This design was run with a modified .lib file in place of the original IHP SG13G2 PDK's. Gate delays, capacitances and power were changed (see the excerpt below), so these are not the results of the original IHP SG13G2. The PDK's .lef, .gds and wire RC files are unchanged.

===== src/rtl/hazard_pkg.sv =====
// Shared types and constants for the pipeline hazard/stall controller.
package hazard_pkg;

    localparam int unsigned REG_ADDR_W = 5;
    localparam logic [REG_ADDR_W-1:0] REG_ZERO = 5'd0;

    localparam int unsigned MDU_LATENCY_MAX = 15;

    typedef enum logic [1:0] {
        HOLD     = 2'd0,
        RUN      = 2'd1,
        MDU_BUSY = 2'd2
    } hazardState_t;

    // Bits needed to hold a down-counter starting at the given latency.
    function automatic int unsigned cntWidth(input int unsigned latency);
        return (latency < 2) ? 1 : $clog2(latency + 1);
    endfunction

    localparam int unsigned MDU_CNT_W = cntWidth(MDU_LATENCY_MAX);

endpackage


===== src/rtl/hazard_stall_controller_mdu.sv =====
// MDU occupancy tracker: loads a down-counter on an accepted start and
// reports busy while it is non-zero, plus the final busy cycle.
module mdu_busy_tracker
    import hazard_pkg::*;
#(
    parameter int unsigned Latency = 4
) (
    input  logic clk,
    input  logic rst_n,
    input  logic accept,
    output logic busy,
    output logic last
);

    logic [MDU_CNT_W-1:0] cntQ, cntD;

    always_comb begin
        cntD = cntQ;
        if (accept) begin
            cntD = MDU_CNT_W'(Latency);
        end else if (cntQ != '0) begin
            cntD = cntQ - MDU_CNT_W'(1);
        end
    end

    always_ff @(posedge clk or negedge rst_n) begin
        if (!rst_n) begin
            cntQ <= '0;
        end else begin
            cntQ <= cntD;
        end
    end

    assign busy = (cntQ != '0);
    assign last = (cntQ == MDU_CNT_W'(1));

endmodule


===== src/rtl/hazard_stall_controller.sv =====
// Pipeline hazard/stall controller: detects load-use, ID-branch and MDU
// hazards, drives PC/IF-ID/ID-EX control and counts stall cycles.
module hazard_stall_controller
    import hazard_pkg::*;
#(
    parameter int unsigned MDU_LATENCY = 4,
    parameter int unsigned STALL_CNT_W = 16
) (
    input  logic                   clk,
    input  logic                   rst_n,
    input  logic [REG_ADDR_W-1:0]  RsAddress_ID,
    input  logic [REG_ADDR_W-1:0]  RtAddress_ID,
    input  logic                   UsesRt_ID,
    input  logic                   Branch_ID,
    input  logic                   BranchTaken_ID,
    input  logic                   MduStart_ID,
    input  logic                   MduRead_ID,
    input  logic                   RegWrite_EX,
    input  logic                   MemRead_EX,
    input  logic [REG_ADDR_W-1:0]  RdAddress_EX,
    input  logic                   MemRead_MEM,
    input  logic [REG_ADDR_W-1:0]  RdAddress_MEM,
    output logic                   PCWrite,
    output logic                   IF_ID_Write,
    output logic                   IF_ID_Flush,
    output logic                   ID_EX_Bubble,
    output logic                   MduBusy,
    output logic [STALL_CNT_W-1:0] StallCycles
);

    // Register 0 is hard-wired, so it never produces a dependency.
    function automatic logic regMatch(
        input logic [REG_ADDR_W-1:0] dst,
        input logic [REG_ADDR_W-1:0] rs,
        input logic [REG_ADDR_W-1:0] rt,
        input logic                  usesRt
    );
        return (dst != REG_ZERO) && ((dst == rs) || (usesRt && (dst == rt)));
    endfunction

    hazardState_t stateQ, stateD;

    logic matchEx, matchMem;
    logic loadUse, brEx, brMem, mduHz;
    logic active, stall, accept, mduLast;
    logic [STALL_CNT_W-1:0] stallCntQ, stallCntD;

    assign matchEx  = regMatch(RdAddress_EX, RsAddress_ID, RtAddress_ID, UsesRt_ID);
    assign matchMem = regMatch(RdAddress_MEM, RsAddress_ID, RtAddress_ID, UsesRt_ID);

    assign loadUse = MemRead_EX & RegWrite_EX & matchEx;
    assign brEx    = Branch_ID & RegWrite_EX & matchEx;
    assign brMem   = Branch_ID & MemRead_MEM & matchMem;
    assign mduHz   = MduBusy & (MduRead_ID | MduStart_ID);

    assign active = (stateQ != HOLD);
    assign stall  = active & (loadUse | brEx | brMem | mduHz);

    // A start paired with a branch is an illegal encoding and is dropped.
    assign accept = (stateQ == RUN) & MduStart_ID & ~stall & ~Branch_ID;

    mdu_busy_tracker #(
        .Latency(MDU_LATENCY)
    ) u_mdu_busy_tracker (
        .clk   (clk),
        .rst_n (rst_n),
        .accept(accept),
        .busy  (MduBusy),
        .last  (mduLast)
    );

    always_comb begin
        stateD = stateQ;
        unique case (stateQ)
            HOLD:     stateD = RUN;
            RUN:      if (accept) stateD = MDU_BUSY;
            MDU_BUSY: if (mduLast) stateD = RUN;
            default:  stateD = HOLD;
        endcase
    end

    // Stall wins over a taken-branch flush; the branch re-resolves next cycle.
    always_comb begin
        PCWrite      = 1'b0;
        IF_ID_Write  = 1'b0;
        ID_EX_Bubble = 1'b1;
        IF_ID_Flush  = 1'b0;
        if (active && !stall) begin
            PCWrite      = 1'b1;
            IF_ID_Write  = 1'b1;
            ID_EX_Bubble = 1'b0;
            IF_ID_Flush  = Branch_ID & BranchTaken_ID;
        end
    end

    always_comb begin
        stallCntD = stallCntQ;
        if (stall && (stallCntQ != '1)) begin
            stallCntD = stallCntQ + STALL_CNT_W'(1);
        end
    end

    always_ff @(posedge clk or negedge rst_n) begin
        if (!rst_n) begin
            stateQ    <= HOLD;
            stallCntQ <= '0;
        end else begin
            stateQ    <= stateD;
            stallCntQ <= stallCntD;
        end
    end

    assign StallCycles = stallCntQ;

endmodule


===== config.mk =====
export PLATFORM = ihp-sg13g2
export DESIGN_NAME = hazard_stall_controller
export DESIGN_NICKNAME = d
export VERILOG_FILES = /design/src/rtl/hazard_pkg.sv /design/src/rtl/hazard_stall_controller_mdu.sv /design/src/rtl/hazard_stall_controller.sv
export SDC_FILE = /design/constraint.sdc
export NUM_CORES = 1
export LEC_CHECK = 0
export ABC_CLOCK_PERIOD_IN_PS = 800
export BUFFER_PORTS_ARGS = -buffer_cell sg13g2_buf_4
export CELL_PAD_IN_SITES_DETAIL_PLACEMENT = 2
export CELL_PAD_IN_SITES_GLOBAL_PLACEMENT = 2
export CORE_ASPECT_RATIO = 0.7
export CORE_MARGIN = 18
export CORE_UTILIZATION = 29
export DETAILED_ROUTE_END_ITERATION = 10
export HOLD_SLACK_MARGIN = 0.1
export LIB_FILES = /design/modified/sg13g2_stdcell_typ_1p20V_25C.lib
export MAX_ROUTING_LAYER = Metal4
export PLACE_DENSITY_LB_ADDON = 0.12
export SYNTH_ARGS = -nofsm -noshare
export SYNTH_HDL_FRONTEND = slang
export SYNTH_SLANG_ARGS = --single-unit

===== constraint.sdc =====
create_clock -name clk -period 0.8 [get_ports clk]
set_input_delay 0.08 -clock clk [delete_from_list [all_inputs] [get_ports clk]]
set_output_delay 0.08 -clock clk [all_outputs]
set_load 0.05 [all_outputs]

===== ihp-sg13g2_excerpts/config.mk =====
# Excerpt of ihp-sg13g2/config.mk
# A value set with ?= is a default, which the design's own settings replace.
export DONT_USE_CELLS += \
sg13g2_lgcp_1 \
sg13g2_sighold \
sg13g2_slgcp_1 \
sg13g2_dfrbp_2
export CORE_MARGIN ?= 17.5
export PLACE_DENSITY ?= 0.65
export MIN_ROUTING_LAYER    ?= Metal2
export MAX_ROUTING_LAYER    ?= Metal5

===== ihp-sg13g2_excerpts/tech.lef =====
# Excerpt of ihp-sg13g2/lef/sg13g2_tech.lef
LAYER Metal2
  TYPE ROUTING ;
  DIRECTION VERTICAL ;
  PITCH 0.48 ;
  WIDTH 0.20 ;
END Metal2
LAYER Metal3
  TYPE ROUTING ;
  DIRECTION HORIZONTAL ;
  PITCH 0.42 ;
  WIDTH 0.20 ;
END Metal3
LAYER Metal4
  TYPE ROUTING ;
  DIRECTION VERTICAL ;
  PITCH 0.48 ;
  WIDTH 0.20 ;
END Metal4
LAYER Metal5
  TYPE ROUTING ;
  DIRECTION HORIZONTAL ;
  PITCH 0.42 ;
  WIDTH 0.20 ;
END Metal5
# Excerpt of ihp-sg13g2/lef/sg13g2_stdcell.lef
SITE CoreSite
  CLASS CORE ;
  SIZE 0.48 BY 3.78 ;
END CoreSite

===== ihp-sg13g2_excerpts/setRC.tcl =====
# Excerpt of ihp-sg13g2/setRC.tcl
# Resistance in kohm and capacitance in pF, per um of wire. Final timing uses extracted values instead.
set_layer_rc -layer Metal2 -resistance 2.53519E-03 -capacitance 1.69121E-04
set_layer_rc -layer Metal3 -resistance 1.54329E-03 -capacitance 1.82832E-04
set_layer_rc -layer Metal4 -resistance 6.31424E-04 -capacitance 1.66454E-04
set_layer_rc -layer Metal5 -resistance 6.84051E-04 -capacitance 8.57431E-05
set_wire_rc -signal -resistance 2.07259E-03 -capacitance 1.73072E-04
set_wire_rc -clock -resistance 2.48603E-03 -capacitance 1.44812E-04

===== ihp-sg13g2_excerpts/modified/cells.lib =====
/* Modified .lib (not the original IHP SG13G2 values) */
/* An excerpt, not the whole library; the values are the modified ones that the flow read. Cells:
   for some kinds of gate, the type with the most instances after synthesis of the first run. It
   also covers part of the worst setup path after layout of the first run. Delay tables are given
   for some arcs of that path, cut to the rows and columns near its slews and loads. Where several
   tables fit an arc's edges, the slowest sets its delay; tables that set no delay on this path are
   left out. The other tables are samples, cut to their first index points. Other cells, attributes
   and tables are omitted. */
/* /design/modified/sg13g2_stdcell_typ_1p20V_25C.lib (modified) */
library (sg13g2_stdcell_typ_1p20V_25C) {
  delay_model : table_lookup;
  capacitive_load_unit (1,pf);
  leakage_power_unit : "1pW";
  time_unit : "1ns";
  voltage_unit : "1V";
  input_threshold_pct_fall : 50;
  input_threshold_pct_rise : 50;
  nom_voltage : 1.2;
  output_threshold_pct_fall : 50;
  output_threshold_pct_rise : 50;
  slew_lower_threshold_pct_fall : 20;
  slew_lower_threshold_pct_rise : 20;
  slew_upper_threshold_pct_fall : 80;
  slew_upper_threshold_pct_rise : 80;
  power_lut_template (POWER_7x7ds1) {
    variable_1 : input_transition_time;
    variable_2 : total_output_net_capacitance;
  }
  lu_table_template (TIMING_DELAY_7x7ds1) {
    variable_1 : input_net_transition;
    variable_2 : total_output_net_capacitance;
  }
  power_lut_template (passive_POWER_7x1ds1) {
    variable_1 : input_transition_time;
  }
  cell (sg13g2_a21o_1) {
    area : 12.7008;
    cell_leakage_power : 137.718;
    pin (X) {
      direction : "output";
      function : "((A1*A2)+B1)";
      timing () {
        related_pin : "A1";
        timing_sense : positive_unate;
        timing_type : combinational;
        cell_rise (TIMING_DELAY_7x7ds1) {
          index_1 ("0.0186, 0.0966");
          index_2 ("0.001, 0.0234, 0.039");
          values ( \
            "0.0524997, 0.098449, 0.127057", \
            "0.0758179, 0.121848, 0.150443" \
          );
        }
      }
    }
    pin (A1) {
      direction : "input";
      capacitance : 0.00260888;
    }
    pin (A2) {
      direction : "input";
      capacitance : 0.00269505;
    }
    pin (B1) {
      direction : "input";
      capacitance : 0.00252636;
    }
  }
  cell (sg13g2_and3_2) {
    area : 12.7008;
    pin (X) {
      direction : "output";
      function : "(A*B*C)";
      timing () {
        related_pin : "A";
        timing_sense : positive_unate;
        timing_type : combinational;
        cell_rise (TIMING_DELAY_7x7ds1) {
          index_1 ("0.0186, 0.0966");
          index_2 ("0.001, 0.0468");
          values ( \
            "0.100853, 0.180575", \
            "0.132017, 0.21234" \
          );
        }
      }
    }
    pin (A) {
      direction : "input";
      capacitance : 0.00232456;
    }
    pin (B) {
      direction : "input";
      capacitance : 0.0022968;
    }
    pin (C) {
      direction : "input";
      capacitance : 0.00230033;
    }
  }
  cell (sg13g2_and4_1) {
    area : 14.5152;
    cell_leakage_power : 82.0309;
    pin (X) {
      direction : "output";
      function : "(A*B*C*D)";
    }
    pin (A) {
      direction : "input";
      capacitance : 0.00215649;
    }
    pin (B) {
      direction : "input";
      capacitance : 0.00227117;
    }
    pin (C) {
      direction : "input";
      capacitance : 0.00226698;
    }
    pin (D) {
      direction : "input";
      capacitance : 0.00227423;
    }
  }
  cell (sg13g2_buf_8) {
    area : 23.5872;
    cell_leakage_power : 817.374;
    pin (X) {
      direction : "output";
      function : "A";
      timing () {
        related_pin : "A";
        timing_sense : positive_unate;
        timing_type : combinational;
        cell_rise (TIMING_DELAY_7x7ds1) {
          index_1 ("0.0186, 0.0966");
          index_2 ("0.001, 0.1872");
          values ( \
            "0.0525182, 0.120988", \
            "0.0880578, 0.157633" \
          );
        }
      }
    }
    pin (A) {
      direction : "input";
      capacitance : 0.00599605;
    }
  }
  cell (sg13g2_dfrbpq_1) {
    area : 48.9888;
    cell_leakage_power : 301.204;
    pin (Q) {
      direction : "output";
      function : "IQ";
      timing () {
        related_pin : "CLK";
        timing_sense : non_unate;
        timing_type : rising_edge;
        cell_fall (TIMING_DELAY_7x7ds1) {
          index_1 ("0.0186, 0.0966, 0.174");
          index_2 ("0.001, 0.0234");
          values ( \
            "0.104914, 0.1422", \
            "0.130488, 0.16786", \
            "0.14768, 0.185033" \
          );
        }
      }
    }
    pin (CLK) {
      direction : "input";
      capacitance : 0.0026035;
      internal_power () {
        rise_power (passive_POWER_7x1ds1) {
          index_1 ("0.0186, 0.0966, 0.174");
          values ( \
            "0.0138085, 0.0133256, 0.0133586" \
          );
        }
      }
    }
    pin (D) {
      direction : "input";
      capacitance : 0.00133444;
    }
    pin (RESET_B) {
      direction : "input";
      capacitance : 0.00478146;
    }
    ff (IQ,IQN) {
      clear : "RESET_B'";
      clocked_on : "CLK";
      next_state : "D";
    }
  }
  cell (sg13g2_inv_1) {
    area : 5.4432;
    cell_leakage_power : 37.8019;
    pin (Y) {
      direction : "output";
      function : "!(A)";
    }
    pin (A) {
      direction : "input";
      capacitance : 0.00226529;
    }
  }
  cell (sg13g2_inv_4) {
    area : 10.8864;
    pin (Y) {
      direction : "output";
      function : "!(A)";
      timing () {
        related_pin : "A";
        timing_sense : negative_unate;
        timing_type : combinational;
        cell_rise (TIMING_DELAY_7x7ds1) {
          index_1 ("0.0186, 0.0966");
          index_2 ("0.001, 0.0936");
          values ( \
            "0.0132009, 0.0666836", \
            "0.0245421, 0.100191" \
          );
        }
      }
    }
    pin (A) {
      direction : "input";
      capacitance : 0.00886467;
    }
  }
  cell (sg13g2_mux2_1) {
    area : 18.144;
    cell_leakage_power : 140.413;
    pin (X) {
      direction : "output";
      function : "(!S*A0)+(S*A1)";
      timing () {
        related_pin : "A0";
        timing_sense : positive_unate;
        timing_type : combinational;
        cell_rise (TIMING_DELAY_7x7ds1) {
          index_1 ("0.0186, 0.0966, 0.174");
          index_2 ("0.001, 0.0234");
          values ( \
            "0.0614324, 0.116346", \
            "0.0890472, 0.144219", \
            "0.107839, 0.163705" \
          );
        }
      }
    }
    pin (A0) {
      direction : "input";
      capacitance : 0.00247469;
    }
    pin (A1) {
      direction : "input";
      capacitance : 0.0025673;
    }
    pin (S) {
      direction : "input";
      capacitance : 0.00449478;
    }
  }
  cell (sg13g2_nand2_2) {
    area : 10.8864;
    pin (Y) {
      direction : "output";
      function : "!(A*B)";
      timing () {
        related_pin : "B";
        timing_sense : negative_unate;
        timing_type : combinational;
        cell_fall (TIMING_DELAY_7x7ds1) {
          index_1 ("0.0186, 0.0966");
          index_2 ("0.001, 0.0468, 0.078");
          values ( \
            "0.0221363, 0.0879021, 0.131787", \
            "0.0378546, 0.112301, 0.156658" \
          );
        }
      }
    }
    pin (A) {
      direction : "input";
      capacitance : 0.00469696;
    }
    pin (B) {
      direction : "input";
      capacitance : 0.00479903;
    }
  }
  cell (sg13g2_nand3_1) {
    area : 9.072;
    cell_leakage_power : 50.5672;
    pin (Y) {
      direction : "output";
      function : "!(A*B*C)";
    }
    pin (A) {
      direction : "input";
      capacitance : 0.00241901;
    }
    pin (B) {
      direction : "input";
      capacitance : 0.00252797;
    }
    pin (C) {
      direction : "input";
      capacitance : 0.0025025;
    }
  }
  cell (sg13g2_nor2_1) {
    area : 7.2576;
    cell_leakage_power : 44.7787;
    pin (Y) {
      direction : "output";
      function : "!(A+B)";
      internal_power () {
        related_pin : "B";
        rise_power (POWER_7x7ds1) {
          index_1 ("0.0186, 0.0966");
          index_2 ("0.001, 0.0234, 0.039");
          values ( \
            "0.00287702, 0.00341514, 0.00341837", \
            "0.00276958, 0.0030889, 0.00313465" \
          );
        }
      }
    }
    pin (A) {
      direction : "input";
      capacitance : 0.00270621;
    }
    pin (B) {
      direction : "input";
      capacitance : 0.00259796;
    }
  }
  cell (sg13g2_nor2_2) {
    area : 10.8864;
    pin (Y) {
      direction : "output";
      function : "!(A+B)";
      timing () {
        related_pin : "A";
        timing_sense : negative_unate;
        timing_type : combinational;
        cell_rise (TIMING_DELAY_7x7ds1) {
          index_1 ("0.0186, 0.0966");
          index_2 ("0.001, 0.0234");
          values ( \
            "0.0263944, 0.071156", \
            "0.0420278, 0.0917217" \
          );
        }
      }
    }
    pin (A) {
      direction : "input";
      capacitance : 0.00516495;
    }
    pin (B) {
      direction : "input";
      capacitance : 0.00498784;
    }
  }
  cell (sg13g2_o21ai_1) {
    area : 9.072;
    cell_leakage_power : 67.1192;
    pin (Y) {
      direction : "output";
      function : "!((A1+A2)*B1)";
      timing () {
        related_pin : "B1";
        timing_sense : negative_unate;
        timing_type : combinational;
        when : "(!A1 * A2)";
        cell_fall (TIMING_DELAY_7x7ds1) {
          index_1 ("0.0186, 0.0966, 0.174");
          index_2 ("0.001, 0.0234, 0.039");
          values ( \
            "0.0195408, 0.0802694, 0.121398", \
            "0.032844, 0.105539, 0.147287", \
            "0.0399082, 0.127141, 0.171721" \
          );
        }
      }
    }
    pin (A1) {
      direction : "input";
      capacitance : 0.00286582;
    }
    pin (A2) {
      direction : "input";
      capacitance : 0.00283951;
    }
    pin (B1) {
      direction : "input";
      capacitance : 0.00272819;
    }
  }
  cell (sg13g2_xor2_1) {
    area : 14.5152;
    cell_leakage_power : 144.157;
    pin (X) {
      direction : "output";
      function : "(A^B)";
      timing () {
        related_pin : "A";
        timing_sense : non_unate;
        timing_type : combinational;
        cell_rise (TIMING_DELAY_7x7ds1) {
          index_1 ("0.0186, 0.0966");
          index_2 ("0.001, 0.0234");
          values ( \
            "0.0499173, 0.162067", \
            "0.0742387, 0.190202" \
          );
        }
      }
      internal_power () {
        related_pin : "B";
        rise_power (POWER_7x7ds1) {
          index_1 ("0.0186, 0.0966");
          index_2 ("0.001, 0.0234, 0.039");
          values ( \
            "0.00994488, 0.0093589, 0.00905595", \
            "0.0089696, 0.00889191, 0.00869617" \
          );
        }
      }
    }
    pin (A) {
      direction : "input";
      capacitance : 0.0042515;
    }
    pin (B) {
      direction : "input";
      capacitance : 0.00380035;
    }
  }
}

# results with the modified .lib
# Use of the excerpt's cells after synthesis of the first run
# synth_cells_by_type
cell_type,n,area_um2
xor2_1,25,362.9
dfrbpq_1,22,1077.8
nor2_1,14,101.6
nand3_1,8,72.6
inv_1,8,43.5
o21ai_1,7,63.5
and4_1,3,43.5
a21o_1,3,38.1
mux2_1,2,36.3
buf_8,1,23.6
other types (15),50,538.8
total,143,2402.2

# Slew, load and delay along the final worst setup path of the first run
# Loads are pin plus wire capacitance. Wire resistance can move a delay away from a plain table lookup.
# layout_launch
path_type,register -> output
launch_clk_at_ns,0.1712
# layout_arcs
cell_type,arc,edges,wire_delay_in_ns,input_transition_ns,fanout,output_load_pF,cell_delay_ns
dfrbpq_1,CLK -> Q,rise -> fall,0.0000,0.0390,2,0.0096,0.1260
nor2_2,A -> Y,fall -> rise,0.0001,0.0260,2,0.0097,0.0453
nand2_2,B -> Y,rise -> fall,0.0001,0.0374,2,0.0102,0.0395
o21ai_1,B1 -> Y,fall -> rise,0.0000,0.0289,2,0.0080,0.0348
o21ai_1,B1 -> Y,rise -> fall,0.0001,0.0706,2,0.0143,0.0689
nor2_2,B -> Y,fall -> rise,0.0003,0.0649,2,0.0082,0.0455
nand2b_1,B -> Y,rise -> fall,0.0001,0.0385,2,0.0133,0.0643
inv_4,A -> Y,fall -> rise,0.0002,0.0586,2,0.0060,0.0225
and3_2,A -> X,rise -> rise,0.0000,0.0167,1,0.0074,0.1112
buf_8,A -> X,rise -> rise,0.0001,0.0372,1,0.0527,0.0797
# layout_path_end
arrival_ns,0.8107
required_time_ns,0.7200
slack_ns,-0.0907

# results with the modified .lib
==> key figures, run 1 <==
Run status
  • Status: finished with violations
  • Failing checks: negative setup slack

Timing
  • Crit path time final: a little under 0.9 ns
  • Rel. slew slack: 92.7%
  • Final Hold Slack: 0.140 ns
  • Slew Limit Fails: 0
  • Setup-failing EPs final: 16
  • RSZ-0062 raised after global routing: yes
  • Max Fclk: ~1.1 GHz
  • Final Cycle Share: 111%
  • Slew of the pin with the lowest slew margin: around 0.18 ns
  • Setup ws final: -0.0907 ns
  • Max Clock Skew: 0.00365 ns
  • Final hold violation count: 0
  • Max-fanout violation count: 0

Yosys
  • Compound-Gate Fraction of Synth Area: 6.27%
  • Seq/Total Area, Yosys: between 40 and 50%
  • Fraction of synthesized area in multiplexers: 1.51%
  • Xor-xnor portion of the synthesized cell area: 19.9%
  • Warnings, synthesis: 1
  • Mapped Cells: approximately 140
  • Syn_area_per_cell: 16.8 um^2
  • Post-synth cell types: 25
  • Post-Synthesis Cell Area: 2400 um^2
  • Mapped Nets: 173
  • Combinational family with the most area after synthesis: simple AND/OR/NAND/NOR gates
  • FF+latch count, synth: 22
  • Simple-gate share of the synthesized area: 24.3%

Finish
  • Diodes inserted: 0
  • Multi-input logic area: 1340 um^2
  • Final Non-Filler Cells: 260
  • P&R area growth vs syn: 60.3%
  • Final Cell Area: approximately 3900 um^2
  • Fill count: 508
  • Register area: 1100 um^2
  • Share of cells above drive strength 1: a little over a third
  • Final #Nets: 289

Floorplan
  • Initial Util: 30.8%
  • Die Ht: 112 um
  • Die ar.: about 16,000 um^2
  • Die width: ~140 um
  • Core area: 7790 um^2
  • Row cnt: 19
  • # IOs: 51
  • Tapcell Cnt: 0

Detailed routing
  • Initial drt markers: 67
  • Via count: 1,399
  • WL final: 7190 um
  • Vias per cell: between 5 and 6
  • First drt pass iteration count: 4
  • Final ANT Viol Nets: 0
  • DRC errors left: 0
  • Wirelength per Cell: 27.7 um

Critical path
  • Setup crit end kind: primary output
  • CP required: around 0.72 ns
  • Worst Setup Start Kind: register
  • Critical path class: reg2out
  • Critical Path AT: 0.81 ns
  • Worst-path fanout max: 2

Power
  • Peak VDD IR: between 10,000 and 15,000 uV
  • Static leakage: 217 nW
  • Power Density: 1620 nW/um^2

Placement
  • Dpl cells: 229
  • Hpwl dp: roughly 5800 um
  • I/O Buffers: 50
  • Placed Area: around 3400 um^2
  • Global placer's final weighted congestion: approximately 0.6
  • DP Worst Slack: -0.147 ns

Global routing
  • Metal3 usage: around a tenth
  • Largest net degree at the start of global routing: 9
  • GR Util All Layers: 9.09%
  • GR Util Metal4: 0%
  • Global routing's busiest layer: Metal2
  • Metal2 Use GR: 16.9%
  • Initial antenna violation count: 0
  • Global-route wire length before repair: 11,900 um
  • Vias in the first global route: 1,682
  • GR Overflow Total: 0

Clock network
  • Clock latency on the worst-skew pair: 0.17 ns
  • Clock slew at reported path FFs: 0.04 ns
  • CTS Buffer Depth: 2
  • CTS tree: done
  • CTS Sinks: 22
  • Total CTS buffers: 5
  • H-tree depth: 2
  • Root Buffer: buf_4

Flow run
  • Max Cap Viol: 0

Hold path
  • Hold crit path type: in2reg
[metal layers]
layer   vias to the layer above  part of all wire, %  routed length [um]
Metal1                      742                    -                   -
Metal2                      649                   58                4140
Metal3                        8                   42                3010
Metal4                        0                 0.49                  35
Metal5                        -                    0                   0
[report_power, final]
part	internal, mW	total [mW]	switching, mW
Sequential	2.36	2.45	0.0858
Combinational	1.68	3.06	1.38
Clock	0.480	0.720	0.239
[registers in the layout, indices dropped and copies added, names as in the netlist]
register                 count
u_mdu_busy_tracker.cntQ      4
StallCycles                 16
stateQ                       2
[timing repair]
action,CTS,global route
setup buffers,26,5
endpoints found under the hold margin,6,0
hold buffers,2,0
endpoints found under the setup margin,16,25
pin swaps,7,6
resized for setup,9,8
[layout by cell type (no fill, tap or decap)]
cell type / count
and3_2: 1
nand2_2: 1
buf_4: 53
buf_1: 55
nor2b_1: 3
nor4_2: 3
nor2b_2: 1
buf_8: 6
a21oi_1: 2
a22oi_1: 2
nor3_1: 4
dfrbpq_2: 10
dlygate4sd3_1: 2
buf_2: 3
nor2_2: 8
nor4_1: 5
inv_1: 7
inv_4: 1
nand3b_1: 2
o21ai_1: 7
a21o_1: 3
nand2_1: 3
xnor2_1: 8
xor2_1: 25
a21oi_2: 1
nand3_1: 8
nand4_1: 2
nand2b_1: 4
and4_1: 3
dfrbpq_1: 12
nor2_1: 6
nor3_2: 4
and2_1: 3
mux2_1: 2
[final cells by class]
class	count	area share, %
Clock buffer	8	2.83
Inverter	8	1.27
Timing Repair Buffer	111	32.8
Sequential cell	22	28.5
Multi-Input combinational cell	111	34.7
[critical path, cell delays in order, from the launching register on]
cell	delay (ns)
dfrbpq_1	0.13
nor2_2	0.05
nand2_2	0.04
o21ai_1	0.03
o21ai_1	0.07
nor2_2	0.05
nand2b_1	0.06
inv_4	0.02
and3_2	0.11
buf_8	0.08
[synthesized netlist by cell type]
cell type / count / share of area (%)
nor3_1: 7 / 2.6
xor2_1: 25 / 15
a22oi_1: 2 / 0.90
nor3_2: 1 / 0.68
nand2_1: 4 / 1.2
and2_1: 3 / 1.1
nand3b_1: 2 / 1.1
nor2b_1: 4 / 1.5
buf_8: 1 / 0.98
nor4_2: 1 / 0.91
o21ai_1: 7 / 2.6
and3_1: 1 / 0.53
nor4_1: 7 / 3.2
xnor2_1: 8 / 4.8
a21oi_1: 3 / 1.1
nand4_1: 2 / 0.91
nor2_1: 14 / 4.2
inv_1: 8 / 1.8
nand3_1: 8 / 3.0
a21o_1: 3 / 1.6
nand2b_1: 4 / 1.5
buf_1: 1 / 0.30
mux2_1: 2 / 1.5
dfrbpq_1: 22 / 45
and4_1: 3 / 1.8
[worst paths after layout]
path,start,end,slack [ns],cells past startpoint
max,u_mdu_busy_tracker.cntQ[1]$_DFFE_PN0P_,IF_ID_Flush,-0.09,9
min,Branch_ID,stateQ[0]$_DFFE_PN0P_,0.14,4
max reg2reg,u_mdu_busy_tracker.cntQ[1]$_DFFE_PN0P_,StallCycles[10]$_DFFE_PN0P_,-0.04,10
min reg2reg,StallCycles[9]$_DFFE_PN0P_,StallCycles[9]$_DFFE_PN0P_,0.20,1
max in group asynchronous,rst_n,StallCycles[9]$_DFFE_PN0P_,0.16,3
min in group asynchronous,rst_n,StallCycles[0]$_DFFE_PN0P_,0.42,2
[logic make-up (layout without fill, tap and decap cells)]
| group | after synthesis | after routing |
|---|---|---|
| AND/OR/NAND/NOR | 61 | 61 |
| XOR/XNOR | 33 | 33 |
| AO/OA/AOI/OAI | 15 | 15 |
| multiplexers | 2 | 2 |
| flip-flops | 22 | 22 |
| buffers and inverters | 10 | 127 |
[through the flow]
stage / util (%) / total power, mW / setup TNS, ns
floorplan: - / 3.85 / -0.729
global placement: 44.2 / 4.80 / -1.37
detailed placement: 44.2 / 4.89 / -2.33
CTS: 49.0 / 6.12 / -0.664
global route: 49.4 / 6.58 / -2.42
finish: 49.4 / 6.23 / -0.628
Power figures use the tool's default switching activity.
==> inputs of run 2 (changes only) <==
--- a/config.mk
+++ b/config.mk
@@ -17,6 +17,7 @@
 export LIB_FILES = /design/modified/sg13g2_stdcell_typ_1p20V_25C.lib
 export MAX_ROUTING_LAYER = Metal4
 export PLACE_DENSITY_LB_ADDON = 0.12
+export RECOVER_POWER = 100
 export SYNTH_ARGS = -nofsm -noshare
 export SYNTH_HDL_FRONTEND = slang
 export SYNTH_SLANG_ARGS = --single-unit
# results with the modified .lib
==> run 2 against run 1 <==
The run still ends with negative setup slack unresolved. Final cell count unchanged. Via count increased by 0.14%. Sequential cell count stayed put. Die area is the same. Count of clock-buffer cells in the layout stayed put. Maximum frequency is 0.17% lower. Global-route usage unchanged. Largest power group unchanged.
==> key figures, run 2 (same netlist as run 1, synthesis figures left out) <==
Run status
  • Status: finished with violations (unchanged)
  • Failing checks: negative setup slack (unchanged)

Detailed routing
  • Final ANT Viol Nets: 0 (unchanged)
  • Wirelength per Cell: 27.7 um (about the same)
  • DRC errors left: 0 (unchanged)
  • First drt pass iteration count: 4 (unchanged)
  • Via count: 1,401 (was 1,399)
  • Initial drt markers: 61 (was 67)
  • WL final: 7190 um (about the same)
  • Vias per cell: 5.39 (was 5.38)

Floorplan
  • Row cnt: 19 (unchanged)
  • Die Ht: 112 um (unchanged)
  • Die ar.: 16,200 um^2 (unchanged)
  • Core area: 7790 um^2 (unchanged)
  • Tapcell Cnt: 0 (unchanged)
  • Initial Util: 30.8% (unchanged)
  • Die width: 145 um (unchanged)
  • # IOs: 51 (unchanged)

Timing
  • Final hold violation count: 0 (unchanged)
  • Slew of the pin with the lowest slew margin: 0.217 ns (was 0.182 ns)
  • Slew Limit Fails: 0 (unchanged)
  • Rel. slew slack: 91.4% (was 92.7%)
  • Max Clock Skew: 0.00366 ns (was 0.00365 ns)
  • Crit path time final: 0.892 ns (was 0.891 ns)
  • Setup ws final: -0.0922 ns (was -0.0907 ns)
  • RSZ-0062 raised after global routing: yes (unchanged)
  • Setup-failing EPs final: 16 (unchanged)
  • Max-fanout violation count: 0 (unchanged)
  • Final Cycle Share: 112% (was 111%)
  • Max Fclk: 1.12 GHz (about the same)
  • Total Neg Setup Slack: -0.649 ns (was -0.628 ns)

Power
  • Total power: 6.11 mW (was 6.23 mW)
  • Power Density: 1630 nW/um^2 (was 1620 nW/um^2)
  • Switching Fraction: 27.8% (was 27.3%)
  • Flop pwr share: 40.1% (was 39.3%)
  • P_sw: 1.70 mW (about the same)
  • Peak VDD IR: 14,800 uV (about the same)
  • Clk pwr share: 11.8% (was 11.6%)
  • Static leakage: 218 nW (was 217 nW)
  • Combinational share of power: 48.1% (was 49.1%)
  • Internal Power: 4.41 mW (was 4.53 mW)

Clock network
  • Root Buffer: buf_4 (unchanged)
  • H-tree depth: 2 (unchanged)
  • Clock latency on the worst-skew pair: 0.17 ns (about the same)
  • CTS Sinks: 22 (unchanged)
  • CTS Buffer Depth: 2 (unchanged)
  • Total CTS buffers: 5 (unchanged)
  • Clock slew at reported path FFs: 0.04 ns (about the same)
  • CTS tree: done (unchanged)

Global routing
  • GR Util All Layers: 9.09% (unchanged)
  • Initial antenna violation count: 0 (unchanged)
  • Vias in the first global route: 1,682 (unchanged)
  • Largest net degree at the start of global routing: 9 (unchanged)
  • Global-route wire length before repair: 11,900 um (unchanged)
  • GR Overflow Total: 0 (unchanged)

Finish
  • P&R area growth vs syn: 56.3% (was 60.3%)
  • Flip-flop count of the largest register after layout: 16 (unchanged)
  • Most frequent cells in the layout: buf_1 (68), buf_4 (40), xor2_1 (25), dfrbpq_1 (12), dfrbpq_2 (10) (was buf_1 (55), buf_4 (53), xor2_1 (25), dfrbpq_1 (12), dfrbpq_2 (10))
  • Util after Layout: 48.2% (was 49.4%)
  • Final Cell Area: 3760 um^2 (was 3850 um^2)
  • Most common cell after layout, fill and taps aside: buf_1 (unchanged)
  • Final #Nets: 289 (unchanged)
  • Fill count: 521 (was 508)
  • Share of cells above drive strength 1: 30.4% (was 35.4%)
  • Diodes inserted: 0 (unchanged)

Placement
  • Placed Area: 3440 um^2 (unchanged)
  • Global placer's final weighted congestion: 0.593 (unchanged)
  • Hpwl dp: 5820 um (unchanged)
  • I/O Buffers: 50 (unchanged)

Critical path
  • Critical Path AT: 0.81 ns (about the same)
  • Worst-path fanout max: 2 (unchanged)
  • Worst Setup Start Kind: register (unchanged)
  • Setup crit end kind: primary output (unchanged)
  • CP required: 0.72 ns (about the same)
  • Critical path class: reg2out (unchanged)

Hold path
  • Hold crit path type: in2reg (unchanged)

Flow run
  • Max Cap Viol: 0 (unchanged)
==> run 2: changes by cell type in the layout (fill, tap and decap cells not counted) <==
cell   before  now
buf_4      53   40
buf_1      55   68
==> run 2: worst max-delay path, stage by stage, from the launching register on <==
cell      delay, ns
dfrbpq_1       0.13
nor2_2         0.05
nand2_2        0.04
o21ai_1        0.03
o21ai_1        0.07
nor2_2         0.05
nand2b_1       0.06
inv_4          0.02
and3_2         0.11
buf_8          0.08
==> run 2: routing by layer <==
layer	part of all wire (%)	routed length (um)	GRT usage, %	up-vias
Metal1	-	-	-	743
Metal2	58	4140	16.9	646
Metal5	0	0	-	-
Metal4	0.68	49	0	0
Metal3	42	3010	10.0	12
==> run 2: cell type report <==
cell class | instances | area, um^2 | share of cell area [%]
Clock buffer | 8 | 109 | 2.90
Inverter | 8 | 49.0 | 1.30
Multi-Input combinational cell | 111 | 1340 | 35.6
Sequential cell | 22 | 1100 | 29.2
Timing Repair Buffer | 111 | 1170 | 31.1
==> run 2: worst paths after layout <==
path	depth (start not counted)	from	slack, ns	to
min in group asynchronous	2	rst_n	0.49	StallCycles[0]$_DFFE_PN0P_
min	4	Branch_ID	0.14	stateQ[0]$_DFFE_PN0P_
min reg2reg	1	StallCycles[9]$_DFFE_PN0P_	0.20	StallCycles[9]$_DFFE_PN0P_
max reg2reg	10	u_mdu_busy_tracker.cntQ[1]$_DFFE_PN0P_	-0.05	StallCycles[10]$_DFFE_PN0P_
max in group asynchronous	3	rst_n	0.07	u_mdu_busy_tracker.cntQ[1]$_DFFE_PN0P_
max	9	u_mdu_busy_tracker.cntQ[1]$_DFFE_PN0P_	-0.09	IF_ID_Flush
==> run 2: what timing repair did <==
item,4_1_cts,5_1_grt
setup endpoints to repair,16,25
gates resized for setup,9,8
hold endpoints to repair,6,0
setup buffers,26,5
pin swaps,7,6
hold buffers,2,0
==> run 2: stage by stage <==
stage                     cells  hold slack [ns]  setup slack [ns]
after floorplan             143            0.146            -0.203
after global placement      229            0.191            -0.114
after detailed placement    229            0.197            -0.147
after CTS                   263            0.131            -0.100
after global routing        260            0.140            -0.181
final                       260            0.140           -0.0922
==> run 2: power by group through the flow <==
| stage | Combinational, mW | Sequential, mW | Clock, mW |
|---|---|---|---|
| after detailed placement | 2.41 | 2.47 | 0 |
| after CTS | 2.93 | 2.45 | 0.739 |
| after global placement | 2.35 | 2.45 | 0 |
| final | 2.94 | 2.45 | 0.722 |
| after global routing | 3.20 | 2.47 | 0.791 |
| after floorplan | 1.06 | 2.80 | 0 |
==> inputs of run 3 (changes only) <==
--- a/config.mk
+++ b/config.mk
@@ -9,7 +9,7 @@
 export BUFFER_PORTS_ARGS = -buffer_cell sg13g2_buf_4
 export CELL_PAD_IN_SITES_DETAIL_PLACEMENT = 2
 export CELL_PAD_IN_SITES_GLOBAL_PLACEMENT = 2
-export CORE_ASPECT_RATIO = 0.7
+export CORE_ASPECT_RATIO = 0.5
 export CORE_MARGIN = 18
 export CORE_UTILIZATION = 29
 export DETAILED_ROUTE_END_ITERATION = 10
@@ -18,6 +18,7 @@
 export MAX_ROUTING_LAYER = Metal4
 export PLACE_DENSITY_LB_ADDON = 0.12
 export RECOVER_POWER = 100
+export REMOVE_ABC_BUFFERS = 1
 export SYNTH_ARGS = -nofsm -noshare
 export SYNTH_HDL_FRONTEND = slang
 export SYNTH_SLANG_ARGS = --single-unit
# results with the modified .lib
==> run 3 against run 2 <==
The flow still finishes with violations (negative setup slack). Sequential share of layout area shrank 0.50 points. Cell area grew 0.39%. Sequential power decreased by 2%. Critical path depth fell by 1. Clock power down 5.1%. Global-route usage down 0.72 points. Final cell count is 2.7% higher. Clock skew hardly changed. Die area grew 1.8%. First-iteration DRC count increased by 9.8%. Setup slack improved by 0.013 ns. Largest power group unchanged.
==> key figures, run 3 (same netlist as run 1, synthesis figures left out) <==
Clock network
  • Root Buffer: buf_4 (unchanged)
  • Total CTS buffers: 5 (unchanged)
  • CTS Sinks: 22 (unchanged)
  • Clock latency on the worst-skew pair: 0.17 ns (about the same)
  • CTS tree: done (unchanged)
  • H-tree depth: 2 (unchanged)
  • CTS Buffer Depth: 2 (unchanged)
  • Clock slew at reported path FFs: 0.04 ns (about the same)

Timing
  • Total Neg Setup Slack: -0.848 ns (was -0.649 ns)
  • RSZ-0062 raised after global routing: yes (unchanged)
  • Max-fanout violation count: 0 (unchanged)
  • Crit path time final: 0.879 ns (was 0.892 ns)
  • Max Clock Skew: 0.00350 ns (was 0.00366 ns)
  • Final Cycle Share: 110% (was 112%)
  • Max Fclk: 1.14 GHz (was 1.12 GHz)
  • Setup-failing EPs final: 17 (was 16)
  • Final hold violation count: 0 (unchanged)
  • Rel. slew slack: 90.4% (was 91.4%)
  • Slew Limit Fails: 0 (unchanged)
  • Setup ws final: -0.0788 ns (was -0.0922 ns)
  • Slew of the pin with the lowest slew margin: 0.241 ns (was 0.217 ns)

Finish
  • Final Cell Area: 3770 um^2 (was 3760 um^2)
  • Flip-flop count of the largest register after layout: 16 (unchanged)
  • Most frequent cells in the layout: buf_1 (77), buf_4 (40), xor2_1 (25), dfrbpq_1 (20) (was buf_1 (68), buf_4 (40), xor2_1 (25), dfrbpq_1 (12), dfrbpq_2 (10))
  • Final #Nets: 297 (was 289)
  • Share of cells above drive strength 1: 26.2% (was 30.4%)
  • Util after Layout: 48.6% (was 48.2%)
  • P&R area growth vs syn: 56.9% (was 56.3%)
  • Diodes inserted: 0 (unchanged)
  • Most common cell after layout, fill and taps aside: buf_1 (unchanged)

Global routing
  • Metal2 Use GR: 15.5% (was 16.9%)
  • GR Util Metal4: 0% (unchanged)
  • GR Overflow Total: 0 (unchanged)
  • Global-route wire length before repair: 10,900 um (was 11,900 um)
  • Metal3 usage: 9.27% (was 10.0%)
  • Initial antenna violation count: 0 (unchanged)
  • GR Util All Layers: 8.37% (was 9.09%)
  • Largest net degree at the start of global routing: 8 (was 9)
  • Vias in the first global route: 1,622 (was 1,682)
  • Global routing's busiest layer: Metal2 (unchanged)

Power
  • Power Density: 1540 nW/um^2 (was 1630 nW/um^2)
  • P_sw: 1.63 mW (was 1.70 mW)
  • Static leakage: 210 nW (was 218 nW)
  • Combinational share of power: 46.6% (was 48.1%)
  • Peak VDD IR: 32,600 uV (was 14,800 uV)
  • Total power: 5.79 mW (was 6.11 mW)
  • Internal Power: 4.15 mW (was 4.41 mW)
  • Flop pwr share: 41.6% (was 40.1%)
  • Clk pwr share: 11.8% (about the same)
  • Switching Fraction: 28.2% (was 27.8%)

Critical path
  • Slowest cell on crit path: and4_1 (was dfrbpq_1)
  • CP required: 0.89 ns (was 0.72 ns)
  • Critical Path AT: 0.97 ns (was 0.81 ns)
  • Setup crit end kind: register (was primary output)
  • Largest stage delay, worst path: 0.14 ns (was 0.13 ns)
  • Worst Setup Start Kind: register (unchanged)
  • CP cell instances: and4_1 -> nand4_1 -> nor2_1 -> nor2_1 -> o21ai_1 -> buf_2 -> nor3_2 -> xor2_1 (was nor2_2 -> nand2_2 -> o21ai_1 -> o21ai_1 -> nor2_2 -> nand2b_1 -> inv_4 -> and3_2 -> buf_8)
  • Critical path class: reg2reg (was reg2out)
  • Worst-path fanout max: 5 (was 2)
  • Crit-path most repeated cell: nor2_1
  • Reg2Reg Setup Slack: -0.08 ns (was -0.05 ns)
  • Crit path launch: StallCycles[2]$_DFFE_PN0P_ (was u_mdu_busy_tracker.cntQ[1]$_DFFE_PN0P_)
  • R2r startpoint: StallCycles[2]$_DFFE_PN0P_ (was u_mdu_busy_tracker.cntQ[1]$_DFFE_PN0P_)

Floorplan
  • Die width: 165 um (was 145 um)
  • Initial Util: 31.0% (was 30.8%)
  • Tapcell Cnt: 0 (unchanged)
  • # IOs: 51 (unchanged)
  • Core area: 7750 um^2 (was 7790 um^2)
  • Row cnt: 16 (was 19)
  • Die Ht: 100 um (was 112 um)
  • Die ar.: 16,500 um^2 (was 16,200 um^2)

Run status
  • Status: finished with violations (unchanged)
  • Failing checks: negative setup slack (unchanged)

Detailed routing
  • WL final: 6830 um (was 7190 um)
  • Vias per cell: 5.25 (was 5.39)
  • DRC errors left: 0 (unchanged)
  • Via count: 1,401 (unchanged)
  • Wirelength per Cell: 25.6 um (was 27.7 um)
  • Final ANT Viol Nets: 0 (unchanged)
  • First drt pass iteration count: 4 (unchanged)
  • Initial drt markers: 67 (was 61)

Placement
  • Global placer's final weighted congestion: 0.690 (was 0.593)
  • I/O Buffers: 50 (unchanged)
  • DP Worst Slack: -0.180 ns (was -0.147 ns)
  • Placed Area: 3460 um^2 (was 3440 um^2)
  • Hpwl dp: 5430 um (was 5820 um)

Flow run
  • Max Cap Viol: 0 (unchanged)

Hold path
  • Hold crit path type: in2reg (unchanged)
  • Hold Startpoint: MemRead_MEM (was Branch_ID)
==> run 3: cell count changes in the layout (fill, tap and decap cells not counted), sizes merged <==
cell	before	now
buf	117	124
==> run 3: critical path, delay by kind of cell, from the launching register on <==
family                 cells  cell delay, ns
flip-flops                 1            0.13
AND/OR/NAND/NOR            5            0.39
buffers and inverters      1            0.14
AO/OA/AOI/OAI              1            0.07
XOR/XNOR                   1            0.07
==> run 3: path summary, 6_finish.rpt <==
| path | cells after the start | end |
|---|---|---|
| hold reg to reg | 1 | StallCycles[10]$_DFFE_PN0P_ |
| setup / recovery | 8 | StallCycles[2]$_DFFE_PN0P_ |
| max in group asynchronous | 3 | StallCycles[11]$_DFFE_PN0P_ |
| min in group asynchronous | 2 | StallCycles[14]$_DFFE_PN0P_ |
| setup reg to reg | 8 | StallCycles[2]$_DFFE_PN0P_ |
| hold / removal | 6 | stateQ[0]$_DFFE_PN0P_ |
==> run 3: power by group through the flow <==
stage               clock network, mW  registers [mW]  logic [mW]
floorplan                           0            2.75       0.878
global placement                    0            2.41        2.34
detailed placement                  0            2.42        2.40
CTS                             0.708            2.40        2.66
global route                    0.754            2.43        2.90
finish                          0.685            2.41        2.69
==> run 3: repair_timing <==
item,4_1_cts,5_1_grt
setup buffers,13,11
endpoints found under the setup margin,19,22
endpoints found under the hold margin,4,0
gates resized for setup,18,14
hold buffers,2,0
pin swaps,11,6
==> run 3: layout make-up <==
class,instances,area (um^2)
fillers,532,3980
flip-flops and latches,22,1080
clock buffers,7,102
repair buffers,119,1180
inverters,8,45.4
multi-input cells,111,1360
==> run 3: per-stage QoR <==
| step | hold slack [ns] | std cells |
|---|---|---|
| after CTS | 0.192 | 263 |
| final | 0.188 | 267 |
| after global placement | 0.193 | 241 |
| after detailed placement | 0.197 | 241 |
| after floorplan | 0.146 | 141 |
| after global routing | 0.196 | 267 |
==> run 3: routing by layer <==
layer / vias to the layer above / wire [um]
Metal1: 761 / -
Metal2: 636 / 3970
Metal3: 4 / 2850
Metal4: 0 / 15
Metal5: - / 0
